`src/rtl/tx_pkg.sv`:
```
// Constants and state encoding shared by the serial transmit and receive sides.
package tx_pkg;
  localparam int PACKET_W   = 55;
  localparam int FRAME_BITS = 58;

  localparam logic START_LVL = 1'b0;
  localparam logic STOP_LVL  = 1'b1;
  localparam logic IDLE_LVL  = 1'b1;

  typedef enum logic [2:0] {
    IDLE   = 3'd0,
    START  = 3'd1,
    DATA   = 3'd2,
    PARITY = 3'd3,
    STOP   = 3'd4
  } tx_state_e;
endpackage

```
`src/rtl/tx_shift.sv`:
```
// Packet shift register: parallel load, shift right toward lsb, parity latched at load.
module tx_shift
  import tx_pkg::*;
(
  input  logic                clk,
  input  logic                rst,
  input  logic                load,
  input  logic                shift,
  input  logic [PACKET_W-1:0] din,
  output logic                lsb,
  output logic                parity
);
  logic [PACKET_W-1:0] sh_q, sh_d;
  logic                par_q, par_d;

  always_comb begin
    sh_d  = sh_q;
    par_d = par_q;
    if (load) begin
      sh_d  = din;
      par_d = ^din;
    end else if (shift) begin
      sh_d = {1'b0, sh_q[PACKET_W-1:1]};
    end
  end

  always_ff @(posedge clk) begin
    if (rst) begin
      sh_q  <= '0;
      par_q <= 1'b0;
    end else begin
      sh_q  <= sh_d;
      par_q <= par_d;
    end
  end

  assign lsb    = sh_q[0];
  assign parity = par_q;
endmodule

```
`src/rtl/transmitter.sv`:
```
// Serial frame transmitter: start, 55 data bits LSB first, even parity, stop.
module transmitter
  import tx_pkg::*;
#(
  parameter int CLKS_PER_BIT = 4
) (
  input  logic                Clk_S,
  input  logic                Rst,
  input  logic                TX_Data_Valid,
  input  logic [PACKET_W-1:0] TX_Data,
  output logic                TX_Ready,
  output logic                S_data,
  output logic                TX_Busy
);
  localparam logic [7:0] LAST_CLK = 8'(CLKS_PER_BIT - 1);
  localparam logic [5:0] LAST_BIT = 6'(PACKET_W - 1);

  tx_state_e  state_q, state_d;
  logic [7:0] clk_cnt_q, clk_cnt_d;
  logic [5:0] bit_cnt_q, bit_cnt_d;
  logic       s_data_q, s_data_d;
  logic       ready_q, ready_d;
  logic       busy_q, busy_d;
  logic       load, shift, sh_lsb, sh_par, bit_done;

  tx_shift u_shift (
    .clk   (Clk_S),
    .rst   (Rst),
    .load  (load),
    .shift (shift),
    .din   (TX_Data),
    .lsb   (sh_lsb),
    .parity(sh_par)
  );

  assign bit_done = (clk_cnt_q == LAST_CLK);

  always_comb begin
    state_d   = state_q;
    clk_cnt_d = bit_done ? 8'd0 : clk_cnt_q + 8'd1;
    bit_cnt_d = bit_cnt_q;
    s_data_d  = s_data_q;
    ready_d   = ready_q;
    busy_d    = busy_q;
    load      = 1'b0;
    shift     = 1'b0;
    case (state_q)
      IDLE: begin
        clk_cnt_d = '0;
        s_data_d  = IDLE_LVL;
        ready_d   = 1'b1;
        busy_d    = 1'b0;
        // ready_q gates acceptance so the first cycle after reset never accepts
        if (TX_Data_Valid && ready_q) begin
          load     = 1'b1;
          state_d  = START;
          s_data_d = START_LVL;
          ready_d  = 1'b0;
          busy_d   = 1'b1;
        end
      end
      START: if (bit_done) begin
        state_d   = DATA;
        s_data_d  = sh_lsb;
        shift     = 1'b1;
        bit_cnt_d = '0;
      end
      DATA: if (bit_done) begin
        if (bit_cnt_q == LAST_BIT) begin
          state_d   = PARITY;
          s_data_d  = sh_par;
          bit_cnt_d = '0;
        end else begin
          bit_cnt_d = bit_cnt_q + 6'd1;
          s_data_d  = sh_lsb;
          shift     = 1'b1;
        end
      end
      PARITY: if (bit_done) begin
        state_d  = STOP;
        s_data_d = STOP_LVL;
      end
      STOP: if (bit_done) begin
        state_d  = IDLE;
        s_data_d = IDLE_LVL;
        ready_d  = 1'b1;
        busy_d   = 1'b0;
      end
      default: begin
        state_d   = IDLE;
        clk_cnt_d = '0;
        bit_cnt_d = '0;
        s_data_d  = IDLE_LVL;
        ready_d   = 1'b0;
        busy_d    = 1'b0;
      end
    endcase
  end

  always_ff @(posedge Clk_S) begin
    if (Rst) begin
      state_q   <= IDLE;
      clk_cnt_q <= '0;
      bit_cnt_q <= '0;
      s_data_q  <= IDLE_LVL;
      ready_q   <= 1'b0;
      busy_q    <= 1'b0;
    end else begin
      state_q   <= state_d;
      clk_cnt_q <= clk_cnt_d;
      bit_cnt_q <= bit_cnt_d;
      s_data_q  <= s_data_d;
      ready_q   <= ready_d;
      busy_q    <= busy_d;
    end
  end

  assign TX_Ready = ready_q;
  assign S_data   = s_data_q;
  assign TX_Busy  = busy_q;
endmodule

```
`config.mk`:
```
export PLATFORM = ihp-sg13g2
export DESIGN_NAME = transmitter
export DESIGN_NICKNAME = d
export VERILOG_FILES = /design/src/rtl/tx_pkg.sv /design/src/rtl/tx_shift.sv /design/src/rtl/transmitter.sv
export SDC_FILE = /design/constraint.sdc
export NUM_CORES = 1
export LEC_CHECK = 0
export ABC_AREA = 1
export BUFFER_PORTS_ARGS = -buffer_cell sg13g2_buf_2
export CORE_UTILIZATION = 40
export CTS_BUF_LIST = sg13g2_buf_16
export CTS_CLUSTER_DIAMETER = 60
export DETAILED_ROUTE_END_ITERATION = 6
export HOLD_SLACK_MARGIN = 0.1
export PLACE_DENSITY = 0.68
export SETUP_SLACK_MARGIN = 0.3
export SYNTH_ARGS = -nofsm -noshare
export SYNTH_HDL_FRONTEND = slang
export SYNTH_HIERARCHICAL = 1
export SYNTH_SLANG_ARGS = --single-unit
```
`constraint.sdc`:
```
create_clock -name Clk_S -period 2.8 [get_ports Clk_S]
set_clock_uncertainty 0.05 [all_clocks]
set_input_delay 0.56 -clock Clk_S [delete_from_list [all_inputs] [get_ports Clk_S]]
set_output_delay 0.56 -clock Clk_S [all_outputs]
set_load 0.005 [all_outputs]
```
==> run metrics, run 1 <==
synthesized area per cell=14.5 µm²; share of layout cells above drive strength 1=14.9%; final wirelength=roughly 15000 µm; Die X=approximately 180 µm; highest routed layer=Metal4; worst hold slack=0.234 ns; CTS tree=done; min cycle time layout=a little under 2 ns; setup TNS=0 ns; CORE AREA=20900 µm²; ant diodes=0; Max clock buf depth=2; crit path kind=input pin to register; crit path launch type=input pin; wire length on Metal4=262 µm; DRT iter0 DRCs=219; final max-slew violation count=0; gr ovfl total=0; worst-skew pair later-pin latency=0.21 ns; vias in the first global route=4236; largest net degree at the start of global routing=17; commonest non-fill, non-tap cells in the layout=nor2_1 (77), dfrbpq_1 (76), tiehi (76), inv_1 (73), nand2_1 (70); Yosys cell types=25; PwrDens=~370 nW/µm²; total power draw=3.91 mW; die area=around 33000 µm²; Worst-Margin Slew=0.375 ns; Final Hold Viols=0; yosys warns=4; clock sinks=76; Hold EP=clk_cnt_q[0]; status=complete, but fails checks; Peak VDD IR=3750 µV; Final period util=69.2%; sequential-to-total area share from yosys stat=43.8%; hold buffers post-CTS=0; DRC viols=0; remaining antenna violation count after routing=0; Resized cells post-CTS=0; Worst Hold Class=register to register; first-pass GRT wire length=25000 µm; initial antenna violation count=0; Clock Pin Slew Worst Setup and Hold Paths=0.02 ns; reg2reg start=state_q[1]; Cell Rows=38; routed wl Metal3=around 6700 µm; Worst Reg-to-Reg Cells=8; Synth Cell Area=8500 µm²; Hold Path Stages=1; IO Pins=61; Buffers on Ports=60; max-cap check violation count=0; first-pass iteration count of the detailed router=5; crit end category=register; RSZ-0062 raised after global routing=no; WP data arrival=1.95 ns; Root Buffer Master=buf_16; Critical Path RT=2.82 ns; H-Tree Depth=4; DRT Metal2 WL=a little over 8000 µm; pins over their fanout limit=1; FF-to-FF End=u_shift/sh_q[19]; Peak Freq=516 MHz; DR vias/cell=approximately 5.4; CTS buffer count=17; RePlAce Congestion=0.515; nets@finish=809; routed vias=4082; Initial Utilization=40.7%; Worst R2R Setup Slack=0.87 ns; Leakage Power=~710 nW; Taps Inserted=0; area grow syn2layout=23.0%; postcts setup bufs=0; Global Route Usage Sum=6.40%; Die H=approximately 180 µm; Slew headroom=85.1%; DPL Wire Length=roughly 12000 µm; failing checks=fanout limit; Max Fanout on Critical Path=7; commonest non-fill, non-tap cell in the layout=nor2_1; Mapped Cells=roughly 600; hold path startpoint=clk_cnt_q[0]; routed len/inst=20.2 µm; # setup viols final=0; Yosys reg bits=76
## metrics by stage
stage / setup slack (ns) / std cells / util [%] / instance area [µm²]
floorplan: 1.24 / 659 / - / 9040
global placement: 0.758 / 732 / 46.2 / 9660
detailed placement: 0.659 / 732 / 46.2 / 9660
CTS: 0.810 / 753 / 50.0 / 10500
global route: 0.577 / 753 / 50.0 / 10500
finish: 0.863 / 753 / 50.0 / 10500
## area by class of cell
cell class	count	area [µm²]
fillers	1225	10400
multi-input cells	398	4070
flip-flops and latches	76	3720
repair buffers	103	856
clock buffers	17	771
tie cells	76	552
inverters	79	463
clock inverters	4	21.8
## Yosys cell counts
| library cell | count | area (µm²) |
|---|---|---|
| nor2_1 | 77 | 559 |
| dfrbpq_1 | 76 | 3720 |
| nand2_1 | 70 | 508 |
| inv_1 | 69 | 376 |
| o21ai_1 | 58 | 526 |
| a221oi_1 | 53 | 769 |
| xnor2_1 | 48 | 697 |
| buf_1 | 29 | 210 |
| xor2_1 | 20 | 290 |
| a21oi_1 | 15 | 136 |
| nand2_2 | 15 | 163 |
| nand3_1 | 12 | 109 |
| nor3_1 | 10 | 90.7 |
| inv_2 | 6 | 43.5 |
| nand2b_1 | 5 | 45.4 |
| nor2_2 | 5 | 54.4 |
| inv_4 | 4 | 43.5 |
| nor2b_1 | 3 | 27.2 |
| nor2b_2 | 2 | 25.4 |
| nor3_2 | 2 | 32.7 |
| tiehi | 2 | 14.5 |
| a21oi_2 | 1 | 14.5 |
| a22oi_1 | 1 | 10.8 |
| and2_1 | 1 | 9.07 |
| buf_8 | 1 | 23.6 |
## worst max path at each step
| stage | start | end | slack, ns | cells past startpoint |
|---|---|---|---|---|
| 2_1_floorplan | TX_Data_Valid | u_shift/sh_q[50] | 1.24 | 7 |
| 3_3_place_gp | TX_Data_Valid | u_shift/sh_q[41] | 0.76 | 9 |
| 3_5_place_dp | TX_Data_Valid | u_shift/sh_q[41] | 0.66 | 9 |
| 4_1_cts | state_q[1] | u_shift/sh_q[19] | 0.81 | 8 |
| 5_1_grt | state_q[1] | u_shift/sh_q[19] | 0.58 | 8 |
| 6_report | TX_Data_Valid | u_shift/sh_q[42] | 0.86 | 9 |
## state kept, by name (all words and copies together), names as in the netlist
signal	cells
u_shift/parity	1
u_shift/sh_q	55
TX_Busy	1
clk_cnt_q	8
state_q	3
TX_Ready	1
bit_cnt_q	6
S_data	1
## critical path, cell delays in order
cell      delay, ns
buf_2          0.05
nand2_1        0.06
nor3_1         0.29
buf_1          0.22
buf_1          0.18
buf_1          0.17
buf_1          0.19
nor2_1         0.07
a221oi_1       0.14
## power by group
| part | total [mW] | switching [mW] | internal (mW) |
|---|---|---|---|
| registers | 1.86 | 0.0825 | 1.78 |
| clock network | 1.24 | 0.360 | 0.878 |
| logic | 0.804 | 0.474 | 0.330 |
| total | 3.91 | 0.917 | 2.99 |
## routing by layer
metal	up-vias	track usage [%]
Metal1	2251	-
Metal2	1767	16.3
Metal3	64	10.0
Metal4	0	0
Metal5	-	0
## cells by family after synthesis
| group | Yosys count | synth area share, % |
|---|---|---|
| AO/OA/AOI/OAI | 128 | 17.1 |
| XOR/XNOR | 68 | 11.6 |
| buffers and inverters | 109 | 8.19 |
| flip-flops | 76 | 43.8 |
| other | 2 | 0.171 |
| AND/OR/NAND/NOR | 202 | 19.1 |
Note: power is estimated with default switching activity, not from simulation.
==> run 2, diff against run 1 <==
- PLACE_DENSITY: 0.68 -> 0.7
- clock period: 2.8 -> 1.6 ns (I/O delays scaled with it)
==> run 2 against run 1 <==
Compared with the run above:
- the run still ends with fanout limit unresolved
- combinational power is 98% higher
- non-clock buffer count is 24 higher
- critical path depth is 2 higher
==> run metrics, run 2 (synthesis results as in run 1) <==
fin worst setup slack=0.329 ns; area grow syn2layout=29.3%; Peak VDD IR=7070 µV; crit path kind=input pin to register; clock sinks=76; Slew headroom=90.5%; wire length on Metal4=213 µm; RePlAce Congestion=0.508; CTS tree=done; CORE AREA=20900 µm²; DR vias/cell=5.40; Root Buffer Master=buf_16; Max Fanout on Critical Path=2; CTS buffer count=17; Die H=181 µm; final cell count without fillers=777; sw power=1.66 mW; Worst Reg-to-Reg Cells=8; Max clock buf depth=2; initial antenna violation count=0; total power draw=around 7 mW; share of power burned in registers=46.5%; vias in the first global route=4222; largest registers=u_shift/sh_q x55, clk_cnt_q x8, bit_cnt_q x6; Largest Register=u_shift/sh_q; commonest non-fill, non-tap cells in the layout=tiehi (76), nor2_1 (76), inv_1 (72), nand2_1 (68), dfrbpq_1 (65); Leakage Power=approximately 680 nW; routed vias=4193; crit end category=register; max-cap check violation count=0; gr ovfl total=0; Worst-Margin Slew=between 0.2 and 0.25 ns; routed wl Metal3=6530 µm; Largest register FFs=55; status=complete, but fails checks; Buffers on Ports=60; failing checks=fanout limit; remaining antenna violation count after routing=0; crit path launch type=input pin; final max-slew violation count=0; Sw Share=a little under a quarter; IO Pins=61; pins over their fanout limit=1; Final period util=79.4%; Worst R2R Setup Slack=0.36 ns; DPL Wire Length=~12000 µm; first-pass GRT wire length=between 20000 and 30000 µm; Die X=181 µm; RSZ-0062 raised after global routing=yes; reg2reg start=state_q[1]; share of layout cells above drive strength 1=20.5%; H-Tree Depth=4; setup TNS=0 ns; placed cell count=739; PwrDens=640 nW/µm²; final wirelength=16000 µm; DRT iter0 DRCs=267; Taps Inserted=0; WP data arrival=1.32 ns; Worst Hold Class=register to register; Critical Path RT=1.65 ns; CP endpoint=u_shift/parity; Final Hold Viols=0; Cell Rows=38; Comb power frac=22.6%; Peak Freq=787 MHz; worst hold slack=0.222 ns; first-pass iteration count of the detailed router=4; Global Route Usage Sum=6.64%; Setup crit start=TX_Data[5]; Place WS=0.0728 ns; routed len/inst=slightly above 20 µm; worst-skew pair later-pin latency=0.22 ns; nets@finish=833; # setup viols final=0; ant diodes=0; Initial Utilization=roughly two fifths; fill cell count=1199; largest net degree at the start of global routing=17; FF-to-FF End=u_shift/sh_q[10]; DRT Metal2 WL=9270 µm; DRC viols=0; die area=approximately 33000 µm²; Pint=5.37 mW; min cycle time layout=1.27 ns; Clock Pin Slew Worst Setup and Hold Paths=about 0.020 ns; part of the power in the clock network=30.9%
==> run 2: per-stage QoR <==
stage | instance area [µm²] | util, %
floorplan | 9060 | -
detailed placement | 9780 | 46.8
CTS | 10600 | 50.9
finish | 11000 | 52.6
global route | 11000 | 52.6
global placement | 9780 | 46.8
==> run 2: routing by layer <==
metal	part of all wire (%)	up-vias	track usage (%)
Metal5	0	-	0
Metal4	1.3	0	0.0137
Metal3	41	60	9.57
Metal2	58	1838	18.0
Metal1	-	2295	-
==> run 2: worst min path at each step <==
stage,end,from,depth (start not counted),slack (ns)
2_1_floorplan,clk_cnt_q[0],clk_cnt_q[0],1,0.21
3_3_place_gp,clk_cnt_q[0],clk_cnt_q[0],1,0.22
3_5_place_dp,clk_cnt_q[0],clk_cnt_q[0],1,0.24
4_1_cts,bit_cnt_q[2],Rst,2,0.23
5_1_grt,clk_cnt_q[0],clk_cnt_q[0],1,0.24
6_report,clk_cnt_q[0],clk_cnt_q[0],1,0.22
==> run 2: cell type report <==
class	instances	area [µm²]	area share, %
Multi-Input combinational cell	398	4100	37.3
Sequential cell	76	3740	34.0
Clock buffer	17	771	7.01
Clock inverter	4	21.8	0.198
Inverter	79	468	4.26
Timing Repair Buffer	127	1340	12.2
Tie cell	76	552	5.02
==> run 2: critical path: stages <==
cell and delay, ns:
buf_2 0.07, xnor2_1 0.16, xnor2_1 0.17, xnor2_1 0.13, buf_2 0.11, nand2_2 0.05, nand2_2 0.05, xnor2_1 0.09
nand2_1 0.05, nor2b_2 0.09, nor2b_2 0.04
==> run 2: power by group through the flow <==
stage | registers (mW) | clock network [mW] | logic (mW)
after floorplan | 3.24 | 0 | 1.07
after global placement | 3.27 | 0 | 1.38
after detailed placement | 3.29 | 0 | 1.42
after CTS | 3.27 | 2.20 | 1.46
after global routing | 3.30 | 2.28 | 1.78
final | 3.27 | 2.17 | 1.59
==> run 2: timing repair <==
action,4_1_cts,5_1_grt
hold buffers,0,0
gates resized for setup,17,41
setup buffers,1,16
pin swaps,4,20
setup endpoints to repair,50,57
==> run 3, diff against run 2 <==
- PLACE_DENSITY: 0.7 -> 0.68
- clock period: 1.6 -> 1.3 ns (I/O delays scaled with it)
==> run 3 against run 2 <==
Compared with the run above:
- the flow still finishes with violations (fanout limit)
- count of clock-buffer cells in the layout is the same
- wire length grew 16%
- hold slack worse by 0.052 ns
- cell count rose by 15%
- register-to-register slack got worse by 0.31 ns
- sequential share of layout area down 4.4 points
- critical path depth is 3 lower
- non-clock buffer count grew 104
- clock power grew 27%
- largest power group unchanged
==> run metrics, run 3 (synthesis results as in run 1) <==
clock sinks=76; Peak Freq=802 MHz; routed len/inst=20.8 µm; gr ovfl total=0; Sw Share=approximately a quarter; Hold Path Stages=2; worst hold slack=0.171 ns; routed vias=4752; max-cap check violation count=0; Pint=7.10 mW; Final Hold Viols=0; PwrDens=744 nW/µm²; largest registers=u_shift/sh_q x55, clk_cnt_q x8, bit_cnt_q x6; final max-slew violation count=0; Clock Pin Slew Worst Setup and Hold Paths=~0.030 ns; remaining antenna violation count after routing=0; die area=roughly 33000 µm²; crit path launch type=register; crit end category=register; Largest Register=u_shift/sh_q; Worst Reg-to-Reg Cells=8; Comb power frac=27.9%; worst-skew pair later-pin latency=0.22 ns; WP data arrival=1.26 ns; fill cell count=1091; wire length on Metal4=810 µm; FF-to-FF End=u_shift/sh_q[40]; ant diodes=0; Max Fanout on Critical Path=7; pins over their fanout limit=1; part of the power in the clock network=29.2%; Cell Rows=38; Worst Hold Class=input pin to register; reg2reg start=state_q[1]; DRC viols=0; hold buffers post-CTS=0; Initial Utilization=40.7%; H-Tree Depth=4; DR vias/cell=5.34; Hold EP=TX_Busy; CTS buffer count=17; DRT Metal2 WL=10700 µm; Final period util=95.9%; Root Buffer Master=buf_16; share of power burned in registers=42.8%; crit path kind=register to register; # setup viols final=0; post-layout util=60.5%; nets@finish=between 900 and 1000; routed wl Metal3=6980 µm; first-pass iteration count of the detailed router=4; Peak VDD IR=11700 µV; status=complete, but fails checks; area of the multi-input gates=4250 µm²; Critical Path RT=1.31 ns; commonest non-fill, non-tap cells in the layout=buf_1 (116), inv_1 (79), tiehi (76), buf_2 (73), nor2_1 (68); area grow syn2layout=48.8%; failing checks=fanout limit; vias in the first global route=4596; CORE AREA=between 20000 and 25000 µm²; Largest register FFs=55; CTS tree=done; highest routed layer=Metal5; hold path startpoint=Rst; Die X=between 150 and 200 µm; Taps Inserted=0; IO Pins=61; commonest non-fill, non-tap cell in the layout=buf_1; Buffers on Ports=60; share of layout cells above drive strength 1=25.5%; min cycle time layout=1.25 ns; DPL Wire Length=~13000 µm; initial antenna violation count=0; RSZ-0062 raised after global routing=yes; sw power=between 2 and 2.5 mW; Slew headroom=92.3%; Worst-Margin Slew=0.193 ns; first-pass GRT wire length=28700 µm; largest net degree at the start of global routing=17; final wirelength=18500 µm; Max clock buf depth=2; Leakage Power=611 nW; Die H=between 150 and 200 µm; DRT iter0 DRCs=between 300 and 400; register area=~3800 µm²; Worst R2R Setup Slack=0.05 ns; Global Route Usage Sum=around 7.5%; RePlAce Congestion=a little over 0.5
[run 3: cell count changes in the layout (fill, tap and decap cells not counted), sizes merged]
cell  previous run  this run
buf            144       248
inv             83        92
[run 3: area by class of cell]
| class | instances | area share (%) |
|---|---|---|
| multi-input combinational | 398 | 33.6 |
| sequential | 76 | 29.7 |
| timing repair buffer | 231 | 21.8 |
| clock buffer | 17 | 6.10 |
| tie | 76 | 4.36 |
| inverter | 79 | 3.90 |
| clock inverter | 13 | 0.559 |
[run 3: how the worst max path moves through the flow]
stage                      startpoint          endpoint  slack (ns)  depth (start not counted)
after floorplan            TX_Data[0]    u_shift/parity        0.11                          9
after global placement     TX_Data[7]    u_shift/parity       -0.09                         11
after detailed placement  TX_Data[13]    u_shift/parity       -0.14                         11
after CTS                  TX_Data[4]    u_shift/parity        0.11                         11
after global routing       state_q[2]  u_shift/sh_q[40]       -0.02                          7
final                      state_q[1]  u_shift/sh_q[40]        0.05                          8
[run 3: metrics by stage]
step / setup TNS [ns] / worst slack, ns / area (µm²) / total power, mW / instances
4_1_cts: 0 / 0.105 / 12000 / 9.13 / 861
2_1_floorplan: 0 / 0.107 / 9190 / 5.38 / 659
3_5_place_dp: -1.28 / -0.137 / 10300 / 5.92 / 795
3_3_place_gp: -0.578 / -0.0919 / 10300 / 5.85 / 795
5_1_grt: -0.0836 / -0.0207 / 12600 / 9.85 / 890
6_report: 0 / 0.0531 / 12600 / 9.41 / 890
[run 3: timing repair]
item | 4_1_cts | 5_1_grt
cloned | 0 | 0
resized for setup | 77 | 59
pin swaps | 37 | 54
setup endpoints to repair | 75 | 76
setup buffers | 36 | 29
hold endpoints to repair | 0 | 0
[run 3: worst max-delay path: stages (launching register included)]
cell	delay (ns)
dfrbpq_2	0.21
inv_2	0.05
nor3_2	0.15
nand2_2	0.09
a21oi_2	0.11
nor2_2	0.08
buf_8	0.12
buf_8	0.09
a221oi_1	0.15
[run 3: power by group through the flow]
stage / sequential [mW] / clock, mW / combinational [mW]
after floorplan: 3.99 / 0 / 1.39
after global placement: 4.03 / 0 / 1.82
after detailed placement: 4.05 / 0 / 1.87
after CTS: 4.02 / 2.79 / 2.31
after global routing: 4.07 / 2.90 / 2.88
final: 4.03 / 2.75 / 2.63
[run 3: layer usage]
metal   track usage [%]  vias up
Metal5                0        -
Metal4           0.0684        2
Metal3             10.5      149
Metal2             20.5     2073
Metal1                -     2528
